`config.mk`:
```
export PLATFORM = ihp-sg13g2
export DESIGN_NAME = uart_msg_beacon
export DESIGN_NICKNAME = d
export VERILOG_FILES = /design/src/rtl/uart_beacon_pkg.sv /design/src/rtl/uart_tx_core.sv /design/src/rtl/uart_msg_beacon.sv
export SDC_FILE = /design/constraint.sdc
export NUM_CORES = 1
export LEC_CHECK = 0
export ABC_CLOCK_PERIOD_IN_PS = 1800
export CAP_MARGIN = 10
export CORE_MARGIN = 17
export CORE_UTILIZATION = 60
export CTS_CLUSTER_SIZE = 6
export DETAILED_ROUTE_END_ITERATION = 8
export DONT_BUFFER_PORTS = 1
export HOLD_SLACK_MARGIN = 0.05
export PLACE_DENSITY = 0.79
export SKIP_LAST_GASP = 1
export SLEW_MARGIN = 40
export SYNTH_ARGS = -nofsm -noshare
export SYNTH_HDL_FRONTEND = slang
export SYNTH_SLANG_ARGS = --single-unit
```
`constraint.sdc`:
```
create_clock -name clk_50M -period 1.8 [get_ports clk_50M]
set_input_delay 0.36 -clock clk_50M [delete_from_list [all_inputs] [get_ports clk_50M]]
set_output_delay 0.36 -clock clk_50M [all_outputs]
set_load 0.05 [all_outputs]
```
`src/rtl/uart_beacon_pkg.sv`:
```
// rtl/uart_beacon_pkg.sv - shared constants for the UART message beacon
//
// Contents:
//   DEFAULT_CLKS_PER_BIT : bit period in clock cycles (115200 baud at 50 MHz)
//   DATA_BITS            : payload bits per UART frame
//   START_BIT / STOP_BIT / IDLE_LEVEL : serial line levels
//   ST_* / tx_state_t    : serializer state encoding
//   even_parity()        : parity bit that makes the total count of ones even
//
// Configuration macro: UART_BEACON_PARITY_EN (the ST_PARITY state is reachable only
// when it is defined).

package uart_beacon_pkg;

    localparam int DEFAULT_CLKS_PER_BIT = 434;
    localparam int DATA_BITS            = 8;

    localparam logic START_BIT  = 1'b0;
    localparam logic STOP_BIT   = 1'b1;
    localparam logic IDLE_LEVEL = 1'b1;

    typedef logic [2:0] tx_state_t;

    localparam logic [2:0] ST_IDLE   = 3'd0;
    localparam logic [2:0] ST_START  = 3'd1;
    localparam logic [2:0] ST_DATA   = 3'd2;
    localparam logic [2:0] ST_PARITY = 3'd3;
    localparam logic [2:0] ST_STOP   = 3'd4;

    function automatic logic even_parity(input logic [DATA_BITS-1:0] d);
        return ^d;
    endfunction

endpackage

```
`src/rtl/uart_tx_core.sv`:
```
// rtl/uart_tx_core.sv - UART byte serializer with back-to-back load handshake
//
// Ports:
//   clk    in   clock, rising edge
//   rst_n  in   asynchronous active-low reset
//   load   in   take data and start a frame (honoured only while ready=1)
//   data   in   8-bit byte to send
//   ready  out  core is idle, or is in the final cycle of a stop bit
//   busy   out  a frame is on the line (start bit through stop bit)
//   tx     out  serial line, idle high
//
// Configuration macro: UART_BEACON_PARITY_EN adds an even-parity bit after the data bits.

import uart_beacon_pkg::*;

module uart_tx_core #(
    parameter int CLKS_PER_BIT = DEFAULT_CLKS_PER_BIT
) (
    input  logic       clk,
    input  logic       rst_n,
    input  logic       load,
    input  logic [7:0] data,
    output logic       ready,
    output logic       busy,
    output logic       tx
);

    localparam int CW = (CLKS_PER_BIT > 1) ? $clog2(CLKS_PER_BIT) : 1;
    localparam logic [CW-1:0] BIT_LAST = CW'(CLKS_PER_BIT - 1);

    tx_state_t     state;
    logic [CW-1:0] timer;
    logic [2:0]    bit_idx;
    logic [7:0]    shreg;
    logic          bit_end;

`ifdef UART_BEACON_PARITY_EN
    logic parity_q;
`endif

    assign bit_end = (timer == BIT_LAST);

    // Ready in the last stop-bit cycle lets the next byte's start bit follow
    // with no idle gap.
    assign ready = (state == ST_IDLE) || ((state == ST_STOP) && bit_end);
    assign busy  = (state != ST_IDLE);

    always_ff @(posedge clk or negedge rst_n) begin
        if (!rst_n) begin
            state   <= ST_IDLE;
            timer   <= '0;
            bit_idx <= '0;
            shreg   <= '0;
            tx      <= IDLE_LEVEL;
`ifdef UART_BEACON_PARITY_EN
            parity_q <= 1'b0;
`endif
        end else begin
            if (state == ST_IDLE || bit_end) begin
                timer <= '0;
            end else begin
                timer <= timer + 1'b1;
            end

            case (state)
                ST_IDLE: begin
                    tx <= IDLE_LEVEL;
                    if (load) begin
                        state   <= ST_START;
                        shreg   <= data;
                        bit_idx <= '0;
                        tx      <= START_BIT;
`ifdef UART_BEACON_PARITY_EN
                        parity_q <= even_parity(data);
`endif
                    end
                end
                ST_START: begin
                    if (bit_end) begin
                        state   <= ST_DATA;
                        bit_idx <= '0;
                        tx      <= shreg[0];
                        shreg   <= {1'b0, shreg[7:1]};
                    end
                end
                ST_DATA: begin
                    if (bit_end) begin
                        if (bit_idx == 3'd7) begin
`ifdef UART_BEACON_PARITY_EN
                            state <= ST_PARITY;
                            tx    <= parity_q;
`else
                            state <= ST_STOP;
                            tx    <= STOP_BIT;
`endif
                        end else begin
                            bit_idx <= bit_idx + 3'd1;
                            tx      <= shreg[0];
                            shreg   <= {1'b0, shreg[7:1]};
                        end
                    end
                end
`ifdef UART_BEACON_PARITY_EN
                ST_PARITY: begin
                    if (bit_end) begin
                        state <= ST_STOP;
                        tx    <= STOP_BIT;
                    end
                end
`endif
                ST_STOP: begin
                    if (bit_end) begin
                        if (load) begin
                            state   <= ST_START;
                            shreg   <= data;
                            bit_idx <= '0;
                            tx      <= START_BIT;
`ifdef UART_BEACON_PARITY_EN
                            parity_q <= even_parity(data);
`endif
                        end else begin
                            state <= ST_IDLE;
                            tx    <= IDLE_LEVEL;
                        end
                    end
                end
                default: begin
                    state <= ST_IDLE;
                    tx    <= IDLE_LEVEL;
                end
            endcase
        end
    end

endmodule

```
`src/rtl/uart_msg_beacon.sv`:
```
// rtl/uart_msg_beacon.sv - sends a stored message over UART on trigger or periodically
//
// Ports:
//   clk_50M  in   sole clock, rising edge
//   rst_n    in   asynchronous active-low reset (clears message storage too)
//   wr_en    in   message byte write strobe
//   wr_addr  in   [AW-1:0] message byte index
//   wr_data  in   [7:0] message byte value
//   msg_len  in   [AW:0] bytes to send, clamped to MSG_DEPTH at acceptance
//   auto_en  in   enables periodic transmission every PERIOD_CYCLES
//   trig     in   single-cycle manual start request
//   busy     out  high from first start bit through last stop bit
//   done     out  one-cycle pulse after the last stop bit
//   tx       out  UART serial line, idle high
//
// Configuration macro: UART_BEACON_PARITY_EN (passed through to uart_tx_core).

import uart_beacon_pkg::*;

module uart_msg_beacon #(
    parameter  int CLKS_PER_BIT  = DEFAULT_CLKS_PER_BIT,
    parameter  int MSG_DEPTH     = 16,
    parameter  int PERIOD_CYCLES = 50_000_000,
    localparam int AW            = $clog2(MSG_DEPTH)
) (
    input  logic          clk_50M,
    input  logic          rst_n,
    input  logic          wr_en,
    input  logic [AW-1:0] wr_addr,
    input  logic [7:0]    wr_data,
    input  logic [AW:0]   msg_len,
    input  logic          auto_en,
    input  logic          trig,
    output logic          busy,
    output logic          done,
    output logic          tx
);

    localparam int PW = (PERIOD_CYCLES > 1) ? $clog2(PERIOD_CYCLES) : 1;
    localparam logic [PW-1:0] PERIOD_LAST = PW'(PERIOD_CYCLES - 1);
    localparam logic [AW:0]   LEN_MAX     = (AW + 1)'(MSG_DEPTH);

    logic [7:0]    mem [MSG_DEPTH];
    logic [PW-1:0] period_cnt;

    logic          active;
    logic [AW:0]   len_q;
    logic [AW:0]   next_idx;

    logic [AW:0]   eff_len;
    logic          start_req;
    logic          accept;
    logic          more;
    logic          finish;
    logic          core_load;
    logic          core_ready;
    logic [AW-1:0] rd_idx;
    logic [7:0]    rd_byte;

    assign eff_len   = (msg_len > LEN_MAX) ? LEN_MAX : msg_len;
    assign start_req = trig || (auto_en && (period_cnt == PERIOD_LAST));

    // Requests outside idle or with zero length are dropped, never queued.
    assign accept    = !active && start_req && (eff_len != '0);
    assign more      = active && core_ready && (next_idx != len_q);
    assign finish    = active && core_ready && (next_idx == len_q);
    assign core_load = accept || more;

    // The byte is fetched at the moment the core takes it, so late writes to
    // unsent bytes are picked up.
    assign rd_idx  = accept ? '0 : next_idx[AW-1:0];
    assign rd_byte = mem[rd_idx];

    always_ff @(posedge clk_50M or negedge rst_n) begin
        if (!rst_n) begin
            for (int i = 0; i < MSG_DEPTH; i++) begin
                mem[i] <= 8'h00;
            end
        end else if (wr_en) begin
            mem[wr_addr] <= wr_data;
        end
    end

    always_ff @(posedge clk_50M or negedge rst_n) begin
        if (!rst_n) begin
            period_cnt <= '0;
        end else if (!auto_en || (period_cnt == PERIOD_LAST)) begin
            period_cnt <= '0;
        end else begin
            period_cnt <= period_cnt + 1'b1;
        end
    end

    always_ff @(posedge clk_50M or negedge rst_n) begin
        if (!rst_n) begin
            active   <= 1'b0;
            len_q    <= '0;
            next_idx <= '0;
            done     <= 1'b0;
        end else begin
            done <= finish;
            if (accept) begin
                active   <= 1'b1;
                len_q    <= eff_len;
                next_idx <= (AW + 1)'(1);
            end else if (more) begin
                next_idx <= next_idx + 1'b1;
            end else if (finish) begin
                active <= 1'b0;
            end
        end
    end

    uart_tx_core #(
        .CLKS_PER_BIT (CLKS_PER_BIT)
    ) u_tx_core (
        .clk   (clk_50M),
        .rst_n (rst_n),
        .load  (core_load),
        .data  (rd_byte),
        .ready (core_ready),
        .busy  (busy),
        .tx    (tx)
    );

endmodule

```
==> results of run 1 <==
[final timing paths]
kind,start,end,slack (ns),depth (start not counted)
worst max-delay path,period_cnt[14],u_tx_core.shreg[0],0.03,11
worst min-delay path,wr_data[7],mem[87],0.08,2
worst max register to register,period_cnt[14],u_tx_core.shreg[0],0.03,11
worst min register to register,len_q[0],len_q[0],0.30,2
max in group asynchronous,rst_n,mem[113],1.49,0
min in group asynchronous,rst_n,mem[62],0.14,0
[worst max-delay path: stages (launching register included)]
cell	delay, ns
sg13g2_dfrbpq_1	0.21
sg13g2_and4_1	0.18
sg13g2_nand4_1	0.14
sg13g2_buf_2	0.12
sg13g2_or4_1	0.19
sg13g2_a21o_2	0.18
sg13g2_buf_8	0.10
sg13g2_buf_1	0.07
sg13g2_mux2_1	0.13
sg13g2_o21ai_1	0.05
sg13g2_a221oi_1	0.16
sg13g2_a21o_1	0.10
[cell usage in the layout, fill, tap and decap left out, drive strengths merged]
master       instances
a21o                10
a21oi               35
a221oi               6
a22oi               13
and2                18
and3                 5
and4                 8
buf                146
dfrbpq             190
dlygate4sd3          3
inv                 36
mux2               130
mux4                15
nand2               51
nand2b              32
nand3               24
nand3b               2
nand4               12
nor2                69
nor2b                3
nor3                16
nor4                 5
o21ai               54
or2                  3
or3                  2
or4                  7
xnor2               24
xor2                18
[logic make-up (layout without fill, tap and decap cells)]
logic type	after synthesis	count (layout)	synth area share
buffers and inverters	108	185	0.0500
xor gates and xnor gates	42	42	0.0355
AOI/OAI and AO/OA	118	118	0.0681
DFF	190	190	0.542
and+or+nand+nor	257	257	0.133
muxes	145	145	0.171
[metrics by stage]
stage | hold WS [ns] | setup TNS [ns] | cell area [um^2]
finish | 0.0848 | 0 | 18900
global route | 0.0546 | -0.731 | 18900
detailed placement | 0.295 | -0.00705 | 17100
floorplan | 0.270 | 0 | 17200
global placement | 0.288 | 0 | 17100
CTS | 0.0509 | 0 | 18600
[timing repair]
item                                    in CTS  in global routing
gates resized for setup                      2                 13
endpoints found under the hold margin        0                  6
pin swaps                                    3                 13
setup buffers                                1                 18
endpoints found under the setup margin       3                 11
hold buffers                                 0                  3
[final cells by class]
class / count / area share
sequential: 190 / 0.494
inverter: 34 / 0.00981
multi-input combinational: 562 / 0.371
clock buffer: 49 / 0.0797
clock inverter: 2 / 0.000577
timing repair buffer: 100 / 0.0446
[where the power goes]
group | switching [mW] | total [mW] | internal, mW
clock | 1.28 | 3.93 | 2.64
combinational | 0.250 | 0.703 | 0.453
sequential | 0.234 | 6.74 | 6.51
[state kept, by name, summed over array words and instances, names as in the netlist]
register / flops
u_tx_core.bit_idx: 3
active: 1
u_tx_core.timer: 9
len_q: 5
period_cnt: 26
u_tx_core.tx: 1
mem: 128
next_idx: 5
done: 1
u_tx_core.shreg: 8
u_tx_core.state: 3
[per-layer routing]
layer / wire length, um / GRT usage / vias to the layer above
Metal1: - / - / 3296
Metal2: 15600 / 0.244 / 3194
Metal3: 12600 / 0.144 / 227
Metal4: 1340 / 0.00173 / 6
Metal5: 23 / 0 / -
==> out/summary.md, run 1 <==
Clock transition time at the flip-flop clock pins of the worst setup and hold paths: 0.03 ns. Timing would allow up to 0.564 GHz. The leakage power was 719 nW; the arrival time of the worst setup path was 2.02 ns. The run gives 7010 um^2 as the area used by multi-input combinational logic. In this run the number of H-tree levels came out at 5. The worst setup path is captured at a flip-flop. The max-fanout violation count is 1, and the via total after detailed routing is 6723.

The fraction of layout instances using a drive strength above 1 was 0.0822; the least setup slack across all paths after layout was 0.0278 ns. For the synthesized cell area, the log shows 17200 um^2. The final reports fail on max-fanout violations. Between clock sinks in the finished design, the worst skew comes to 0.0183 ns.

In this run, the number of DRC markers left after iteration 0 of detailed routing was 534. The area share of the leading cell type in the synthesized netlist works out to 0.542. Across the VDD grid, the largest voltage drop is 11.5 mV.

The worst setup path is launched from a flip-flop. TritonCTS built the clock tree. The run gives 0.542 as the proportion of synthesized chip area in sequential cells. The via density per instance was 7.18; the count of mapped cells out of synthesis was 860. Measured along the y axis, the die boundary spans 203 um. The number of flip-flops and latches in the synthesized netlist is 190. The cell at the root of the clock tree is sg13g2_buf_8. The logs give 5 for the first-pass iteration count of the detailed router and 2.05 ns for the required time at the endpoint of the critical path. Actual slew at the worst max-slew pin: 0.448 ns.

Worst hold-check path type: input port to flip-flop. The longest clock path from root to sink contains 3 buffers. Setup repair after global routing could not meet its margin everywhere. Setup violations remaining at the end of the flow were counted as 0.

The number of warnings printed during yosys synthesis was 1. Ranked by total cell area, the synthesized netlist is headed by sg13g2_dfrbpq_1 (54%), sg13g2_mux2_1 (14%), sg13g2_mux4_1 (3.3%). For the overall routing resource usage, the log shows 0.0945. The total clock sinks was 190. The non-filler instance count after layout was 937. The average cell area after synthesis is 20.0 um^2.

The tools report the number of tapcells as 0. 25 I/O pins were placed. The run gives 864 as the number of placed cells counting well taps.

After legalization and detailed placement, the total HPWL measured 19.9 mm. The final net count came out at 959. Total nets after synthesis: 882.

The run gives 0.821 as the worst slew slack as a fraction of its limit. The initialized floorplan defines 44 standard-cell rows. Compared with the post-synthesis result, the final layout area differs by 9.94%.

The power per cell area came out at 603 nW/um^2. Ranked by instance count, the synthesized netlist is headed by sg13g2_dfrbpq_1 (190), sg13g2_mux2_1 (130), sg13g2_nor2_1 (67). The share of the cycle needed by the critical path after routing is 0.985. For the number of remaining DRC errors, the log shows 0.

The most used flip-flop cell after synthesis was sg13g2_dfrbpq_1. Weighted congestion reported at the end of routability-driven placement: 0.472. The area of the core came out at 28000 um^2. In the post-synthesis netlist, the cell with the most instances is sg13g2_dfrbpq_1. The mean routed wirelength per cell was 31.5 um. The tools report the effective utilization at floorplan as 0.612.

The logs give 0.673 for the final standard cell utilization of the core and 191 for the pin count of the biggest net entering global routing. The run finished, with violations left. The biggest area consumer among synthesized cells was sg13g2_dfrbpq_1. The tool flagged a number of max-cap violations equal to 0. The number of filler cells placed in the layout is 1189, and the unique cell type count in the Yosys netlist is 33. The die covers 41300 um^2.

The placement-stage worst setup slack is -0.00543 ns. The clock reaches the later pin of the worst-skew pair after 0.38 ns. The first global-routing pass estimated 45.9 mm of wire. The final number of hold-violating endpoints came out at 0. The number of slew-limit violations in the final report was 0; the number of CTS-inserted buffers was 49. Path type of the worst setup path: flip-flop to flip-flop. The power after layout was 11.4 mW; the number of antenna violations at the first check in global routing was 0. The final wirelength was 29.5 mm. The top fanout value on the critical path was 7; the port buffer count was 0.

The register area is 9320 um^2. Total congestion overflow: 0. The via count of the first global-routing pass is 6758. The minimum clock period came out at 1.77 ns. The total inserted antenna cells was 0. Measured along the x axis, the die boundary spans 203 um. The count of nets left with antenna violations once routing finished came out at 0.
(Power assumes the default switching activity.)
==> inputs of run 2 (changes only) <==
- ABC_AREA: not set -> 1
==> run 2 against run 1 <==
The run ends with max-fanout violations, negative setup slack unresolved. Non-clock buffer count grew 40. Global-route usage increased by 0.65 points. Hold slack gained 0.0049 ns. Combinational power is 22% higher. Total power up 0.63%. Maximum frequency is 3.1% lower. Area after synthesis fell by 1.7%. Setup slack worse by 0.056 ns. Critical path type unchanged.
==> out/summary.md, run 2 <==
The count of hold buffers inserted by post-cts repair was 0; the area share of the leading cell type in the synthesized netlist was 0.552. The largest individual stage delay along the critical path comes from the cell sg13g2_dfrbpq_2. The via count of the first global-routing pass was 7871. The tools report the level count of the clock H-tree as 5. The total inserted antenna cells came out at 0. The logs give 0 for the number of slew-limit violations in the final report and 5 for the first-pass iteration count of the detailed router. The number of antenna violations at the first check in global routing was 0; the actual slew at the worst max-slew pin was 0.437 ns. The max-fanout violation count came out at 1. Setup total negative slack on the finished layout was measured at -0.0462 ns. The via density per instance was 6.20; the area growth from synthesis to layout was 16.0%. After the last flow step, the layout net total stands at 1282. The clock transition time at the flip-flop clock pins of the worst setup and hold paths works out to 0.03 ns. The clock arrives with 0.00304 ns of skew. The path class of the tightest hold or removal check is input port to flip-flop.

The cell that appears most often on the critical path is sg13g2_nor3_2. Setup repair after global routing could not meet its margin everywhere. The final number of hold-violating endpoints is 0, and the die area is 40700 um^2. Among all flip-flop cells after synthesis, the most frequent one is sg13g2_dfrbpq_1. Clock tree synthesis found a total of 190 sinks. The number of warnings printed during yosys synthesis came out at 1. Across all layers, the routed design uses 7814 vias. The run gives 0.552 as the proportion of synthesized chip area in sequential cells. The synthesized cell area was 16900 um^2; the effective utilization at floorplan was 0.622. The final reports fail on max-fanout violations, negative setup slack. Including well taps, the total number of placed cells is 1197. Summed over all cells, the static leakage comes to 610 nW.

TritonCTS built the clock tree. The run finished, with violations left. Maximum number of buffers from clock root to sink: 3.

The die outline width was 202 um. Clock network power share: 0.344. The biggest area consumer among synthesized cells was sg13g2_dfrbpq_1. The total buffers and inverters traversed by the critical path is 2, and the port buffer count is 0. The fraction of layout instances using a drive strength above 1 was 0.110.

Setup violations remaining at the end of the flow were counted as 2. For the number of max-cap violations, the log shows 0. STA classifies the critical path startpoint as a flip-flop. After detailed routing, the average wire length per cell comes to 24.6 um. Before CTS, the worst setup slack after placement is -0.0516 ns. The library cell used most frequently in the layout, excluding fill and tap cells, is sg13g2_nand2_1. Combinational group share of total power: 0.075.

In this run the core area contains 43 standard-cell rows. The overall routing resource usage came out at 0.101. The tools report the final wirelength as 31.0 mm. The register bank with the most flops was mem. The total congestion overflow was 0. The tools report the number of tapcells as 0. Data on the critical path is required at its endpoint by 2.05 ns. Peak clock frequency supported by timing: 0.547 GHz. The worst slew slack as a fraction of its limit is 0.826, and the die outline height is 202 um. The fraction of power consumed by sequential logic was 0.581. In the final layout, the registers with the most flip-flops are mem: 128 flops, period_cnt: 26 flops, u_tx_core.timer: 9 flops. The cell at the root of the clock tree was sg13g2_buf_8. The logs give 9.49 mW for the internal power and 1152 for the total nets after synthesis. For the least setup slack across all paths after layout, the log shows -0.0287 ns. The switching power as a share of total power is 0.171. The critical path is of the flip-flop to flip-flop type.

The critical path goes through nand2_2 -> nor3_2 -> buf_2 -> nand4_1 -> nor3_2 -> nand4_1 -> nor3_2 -> nand4_1 -> nor3_2 -> buf_2 -> and2_1 -> nor2_1 -> nor3_2. In the synthesized netlist, the number of instances is 1130. VDD sags by at most 7.87 mV. The average instance in the mapped netlist occupies 14.9 um^2.

Entering global routing, the biggest net connects 191 pins. The sort of element at the end of the critical path is a flip-flop. The clock insertion delay at the later pin of the skew report is 0.37 ns, and the power per cell area is 585 nW/um^2. By count the netlist is led by sg13g2_nand2_1 (242), sg13g2_dfrbpq_1 (190), sg13g2_o21ai_1 (139). In this run the power spent charging and discharging nets is 1.96 mW. Most used standard cell by instance count after synthesis: sg13g2_nand2_1.

After synthesis, the netlist uses 26 different library cells. The register with the most flip-flops in the layout has 128 of them. The congestion estimate from routability-driven global placement came to 0.493. Arrival time of the worst setup path: 2.08 ns.

The top cell types in the final layout, fill and taps aside, are sg13g2_nand2_1 (225), sg13g2_dfrbpq_1 (186), sg13g2_o21ai_1 (139). Number of flip-flops and latches in the synthesized netlist: 190. The share of the cycle needed by the critical path after routing came out at 1.02. The minimum clock period was 1.83 ns; the number of top-level pins was 25.

The remaining number of nets flagged by the antenna check after routing is 0. The wire length of the first global-routing pass is 49.6 mm, and the area of the core is 27200 um^2. The first routing iteration left 516 violations. After detailed routing, the number of remaining DRC violations is 0.

Among cell families on the critical path, the largest total delay comes from simple AND/OR/NAND/NOR gates. The wire-length estimate of the detail-placed layout is 21.6 mm. In this run the worst path has a maximum fanout of 3. Counting the buffers created by CTS gives 49. Ranked by total cell area, the synthesized netlist is headed by sg13g2_dfrbpq_1 (55%), sg13g2_nand2_1 (10%), sg13g2_o21ai_1 (7.5%). The biggest cell delay along the critical path is 0.19 ns. For this run, the number of standard cells in the final layout without fillers is 1260.
run 2: cell count changes after synthesis, sizes merged, moves of 13 or more:
cell,change
nand2b,+22
xnor2,-22
xor2,-17
mux4,-15
nor3,+29
o21ai,+85
nand3,+75
buf,-13
nand2,+192
and2,-14
nor2,+40
inv,+65
a21oi,+18
mux2,-130
run 2: final cells by class:
cell class,instances,area [um^2]
Inverter,99,548
Multi-Input combinational cell,780,6700
Fill cell,1211,7580
Clock buffer,49,1500
Timing Repair Buffer,140,1490
Clock inverter,2,10.9
Sequential cell,190,9320
run 2: cell families (layout without fill, tap and decap cells):
family,after synthesis,count (layout),synth area share
and+or+nand+nor,581,581,0.281
buffers and inverters,160,290,0.0586
xor gates and xnor gates,3,3,0.00258
AOI/OAI and AO/OA,196,196,0.106
DFF,190,190,0.552
run 2: repair_timing:
item / in CTS / in global routing
hold endpoints to repair: 0 / 0
setup buffers: 0 / 12
gates resized for setup: 8 / 76
setup endpoints to repair: 9 / 20
pin swaps: 1 / 35
run 2: worst paths after layout:
kind                                     from             end  slack, ns  depth (start not counted)
worst max-delay path            period_cnt[0]  period_cnt[24]      -0.03                         13
worst min-delay path               wr_data[4]         mem[84]       0.09                          2
worst max register to register  period_cnt[0]  period_cnt[24]      -0.03                         13
worst min register to register         mem[6]          mem[6]       0.29                          2
max in group asynchronous               rst_n  period_cnt[13]       1.48                          0
min in group asynchronous               rst_n         mem[70]       0.12                          0
run 2: power groups by stage:
stage	clock network, mW	registers, mW	logic, mW
finish	3.94	6.64	0.859
global placement	0	6.67	0.777
CTS	3.96	6.64	0.816
global route	4.14	6.68	0.965
detailed placement	0	6.68	0.810
floorplan	0	6.62	0.624
run 2: routing by layer:
layer / track usage / vias to the layer above / routed length (um)
Metal1: - / 4091 / -
Metal2: 0.255 / 3545 / 16300
Metal3: 0.159 / 176 / 13700
Metal4: 0.000866 / 2 / 1070
Metal5: 0 / - / 10
run 2: per-stage QoR:
stage	cell area (um^2)	total power [mW]	util	hold slack, ns
final	19600	11.4	0.721	0.0898
after global routing	19600	11.8	0.721	0.0562
after floorplan	16900	7.24	-	0.259
after CTS	19000	11.4	0.701	0.0557
after global placement	17500	7.45	0.645	0.272
after detailed placement	17500	7.49	0.645	0.280
==> inputs of run 3 (changes only) <==
- SETUP_SLACK_MARGIN: not set -> 0.4
==> run 3 against run 2 <==
The run still ends with max-fanout violations, negative setup slack unresolved. Combinational power grew 5.9%. Largest power group unchanged. Clock power is essentially flat. Cell area is 3.1% higher. Register-to-register slack got worse by 0.02 ns. Largest cell class unchanged. Sequential power hardly changed. Count of clock-buffer cells in the layout up 1. Setup slack got worse by 0.025 ns.
==> out/summary.md, run 3 (same netlist as run 2, synthesis figures left out) <==
The global routing usage on Metal3 is 0.169, and the via density per instance is 6.52. The effective utilization at floorplan was 0.622; the leakage power was 593 nW. The largest individual stage delay along the critical path comes from the cell sg13g2_dfrbpq_1.

The final number of hold-violating endpoints was 0; the number of filler cells placed in the layout was 1126. At the pin with the least slew margin, the transition time is 0.422 ns. Counting along the longest clock path gives a buffer depth of 3. The final standard cell utilization of the core is 0.743. VDD sags by at most 13.7 mV. Input and output buffers added on the ports amount to 0.

The tools report the number of slew-limit violations in the final report as 0. The tree is rooted in a sg13g2_buf_8. The fraction of layout instances using a drive strength above 1 came out at 0.159. The kind of start point of the critical path is a flip-flop.

The first global-routing pass estimated 51.4 mm of wire. Total number of placement rows: 43. Walking the worst path, the cells encountered are inv_2 -> nand2_1 -> nor2_1 -> nand3_1 -> nor2b_2 -> nand3_1 -> nand2b_1 -> nand2_2 -> nand2_2 -> buf_8 -> buf_2 -> nor2_1 -> o21ai_1 -> nand3_1 -> nand3_1 -> nand2_1 -> a21oi_1.

Via count of the first global-routing pass: 7946. The largest registers in the layout are mem: 128 flops, period_cnt: 26 flops, u_tx_core.timer: 9 flops. Beginning of the worst hold path: msg_len[1]. The run gives 27200 um^2 as the area of the core. The minimum clock period was 1.85 ns; the number of CTS-inserted buffers was 49.

Entering global routing, the biggest net connects 191 pins. The run gives 8489 as the via total after detailed routing. The number of antenna violations at the first check in global routing is 0. For the routing usage on Metal4, the log shows 0.00368. The tools report the number of remaining DRC errors as 0.

For the worst setup path, the data required time is 2.04 ns. The area growth from synthesis to layout was 19.5%. The Metal2 routing resource usage after global routing came out at 0.264.

The clock arrives with 0.00615 ns of skew. The worst hold-check path type was input port to flip-flop. In this run the horizontal extent of the chip is 202 um. In this design, the stage delay of the slowest critical-path cell is 0.19 ns. TritonCTS built the clock tree.

The logs give 0 for the total inserted antenna cells and -0.0532 ns for the least setup slack across all paths after layout. Summing internal, switching and leakage power gives 11.5 mW. mem holds more flip-flops than any other register.

The mean routed wirelength per cell was 27.2 um; the number of flip-flops in the largest register was 128. The die covers 40700 um^2. The arrival time of the worst setup path came out at 2.09 ns. Count of final setup violators: 3. The clock transition time at the flip-flop clock pins of the worst setup and hold paths works out to 0.03 ns. Number of top-level pins: 25. The path type of the worst setup path is flip-flop to flip-flop.

The first detailed-routing pass ran for 5 iterations. The worst slew slack as a fraction of its limit is 0.832, and the number of max-cap violations is 0. The run gives 1322 as the final net count. Metal2 is the most crowded layer.

The source of the worst register-to-register timing path was period_cnt[18]. The cell class contributing the biggest share of worst-path delay was simple AND/OR/NAND/NOR gates. Count of routing violations after the opening detailed-route iteration: 593.

The level count of the clock H-tree was 5; the number of placed cells counting well taps was 1185. The final layout contains routed wiring with a total length of 35.5 mm. Once detail routing completed, the nets flagged for antenna violations numbered 0.

The checks that failed: max-fanout violations, negative setup slack. The peak clock frequency supported by timing is 0.540 GHz, and the detailed placer's ending HPWL is 22.2 mm. The congestion estimate from routability-driven global placement came to 0.462.

Setup repair after global routing could not meet its margin everywhere. The die is 202 um tall. The clock insertion delay at the later pin of the skew report was 0.37 ns; the count of hold buffers inserted by post-cts repair was 0. The run gives 1 as the max-fanout violation count. The top fanout value on the critical path came out at 7. The non-filler instance count after layout came out at 1301. The total clock sinks is 190.

The sort of element at the end of the critical path is a flip-flop. In the layout the commonest cells are sg13g2_nand2_1 (213), sg13g2_dfrbpq_1 (177), sg13g2_o21ai_1 (139). The total congestion overflow was 0; the share of the cycle needed by the critical path after routing was 1.03. The dominant cell type by count on the critical path was sg13g2_nand3_1. The flow ran to the end, but the final reports show violations. The critical path contains buffers and inverters numbering 3 combined. The run gives 0.106 as the overall routing resource usage. The most critical setup path has its startpoint at period_cnt[18]. Dividing total power by cell area gives a power density of 572 nW/um^2.

The commonest non-fill, non-tap cell in the layout was sg13g2_nand2_1. For the number of tapcells, the log shows 0.
==> run 3: path summary, 6_finish.rpt <==
check                      slack (ns)  depth (start not counted)                 end
setup / recovery                -0.05                         17  u_tx_core.shreg[3]
hold / removal                   0.09                          2            len_q[1]
setup reg to reg                -0.05                         17  u_tx_core.shreg[3]
hold reg to reg                  0.27                          1  u_tx_core.timer[0]
max in group asynchronous        1.59                          0            mem[123]
min in group asynchronous        0.10                          0      period_cnt[15]
==> run 3: worst register-to-register path: stages, from the launching register on <==
cell and delay [ns]:
sg13g2_dfrbpq_1 0.19, sg13g2_inv_2 0.04, sg13g2_nand2_1 0.06, sg13g2_nor2_1 0.11, sg13g2_nand3_1 0.12, sg13g2_nor2b_2 0.09, sg13g2_nand3_1 0.11, sg13g2_nand2b_1 0.07
sg13g2_nand2_2 0.11, sg13g2_nand2_2 0.10, sg13g2_buf_8 0.11, sg13g2_buf_2 0.10, sg13g2_nor2_1 0.04, sg13g2_o21ai_1 0.09, sg13g2_nand3_1 0.12, sg13g2_nand3_1 0.08
sg13g2_nand2_1 0.08, sg13g2_a21oi_1 0.09
==> run 3: stage by stage <==
stage	hold slack [ns]	setup TNS [ns]	worst slack, ns	area (um^2)
after floorplan	0.248	0	0.0622	17000
after global placement	0.256	0	0.0164	17400
after detailed placement	0.255	-0.0445	-0.0259	17400
after CTS	0.0603	0	0.0837	19700
after global routing	0.0531	-2.22	-0.176	20200
final	0.0883	-0.0761	-0.0532	20200
==> run 3: cell type report <==
| class | instances | area [um^2] | area share |
|---|---|---|---|
| Multi-Input combinational cell | 780 | 6920 | 0.343 |
| Inverter | 99 | 568 | 0.0282 |
| Clock buffer | 50 | 1510 | 0.0749 |
| Sequential cell | 190 | 9330 | 0.463 |
| Clock inverter | 2 | 10.9 | 0.000540 |
| Timing Repair Buffer | 180 | 1830 | 0.0907 |
==> run 3: power breakdown <==
part	internal, mW	total (mW)	switching, mW
clock network	2.65	3.96	1.31
logic	0.417	0.910	0.493
registers	6.45	6.67	0.222
==> run 3: layer usage <==
layer	up-vias	wire [um]
Metal5	-	68
Metal4	12	2200
Metal3	354	15200
Metal2	3965	18000
Metal1	4158	-
==> run 3: what timing repair did <==
action | 4_1_cts | 5_1_grt
resized for setup | 93 | 63
cloned | 0 | 0
setup endpoints to repair | 36 | 50
pin swaps | 37 | 35
setup buffers | 47 | 17
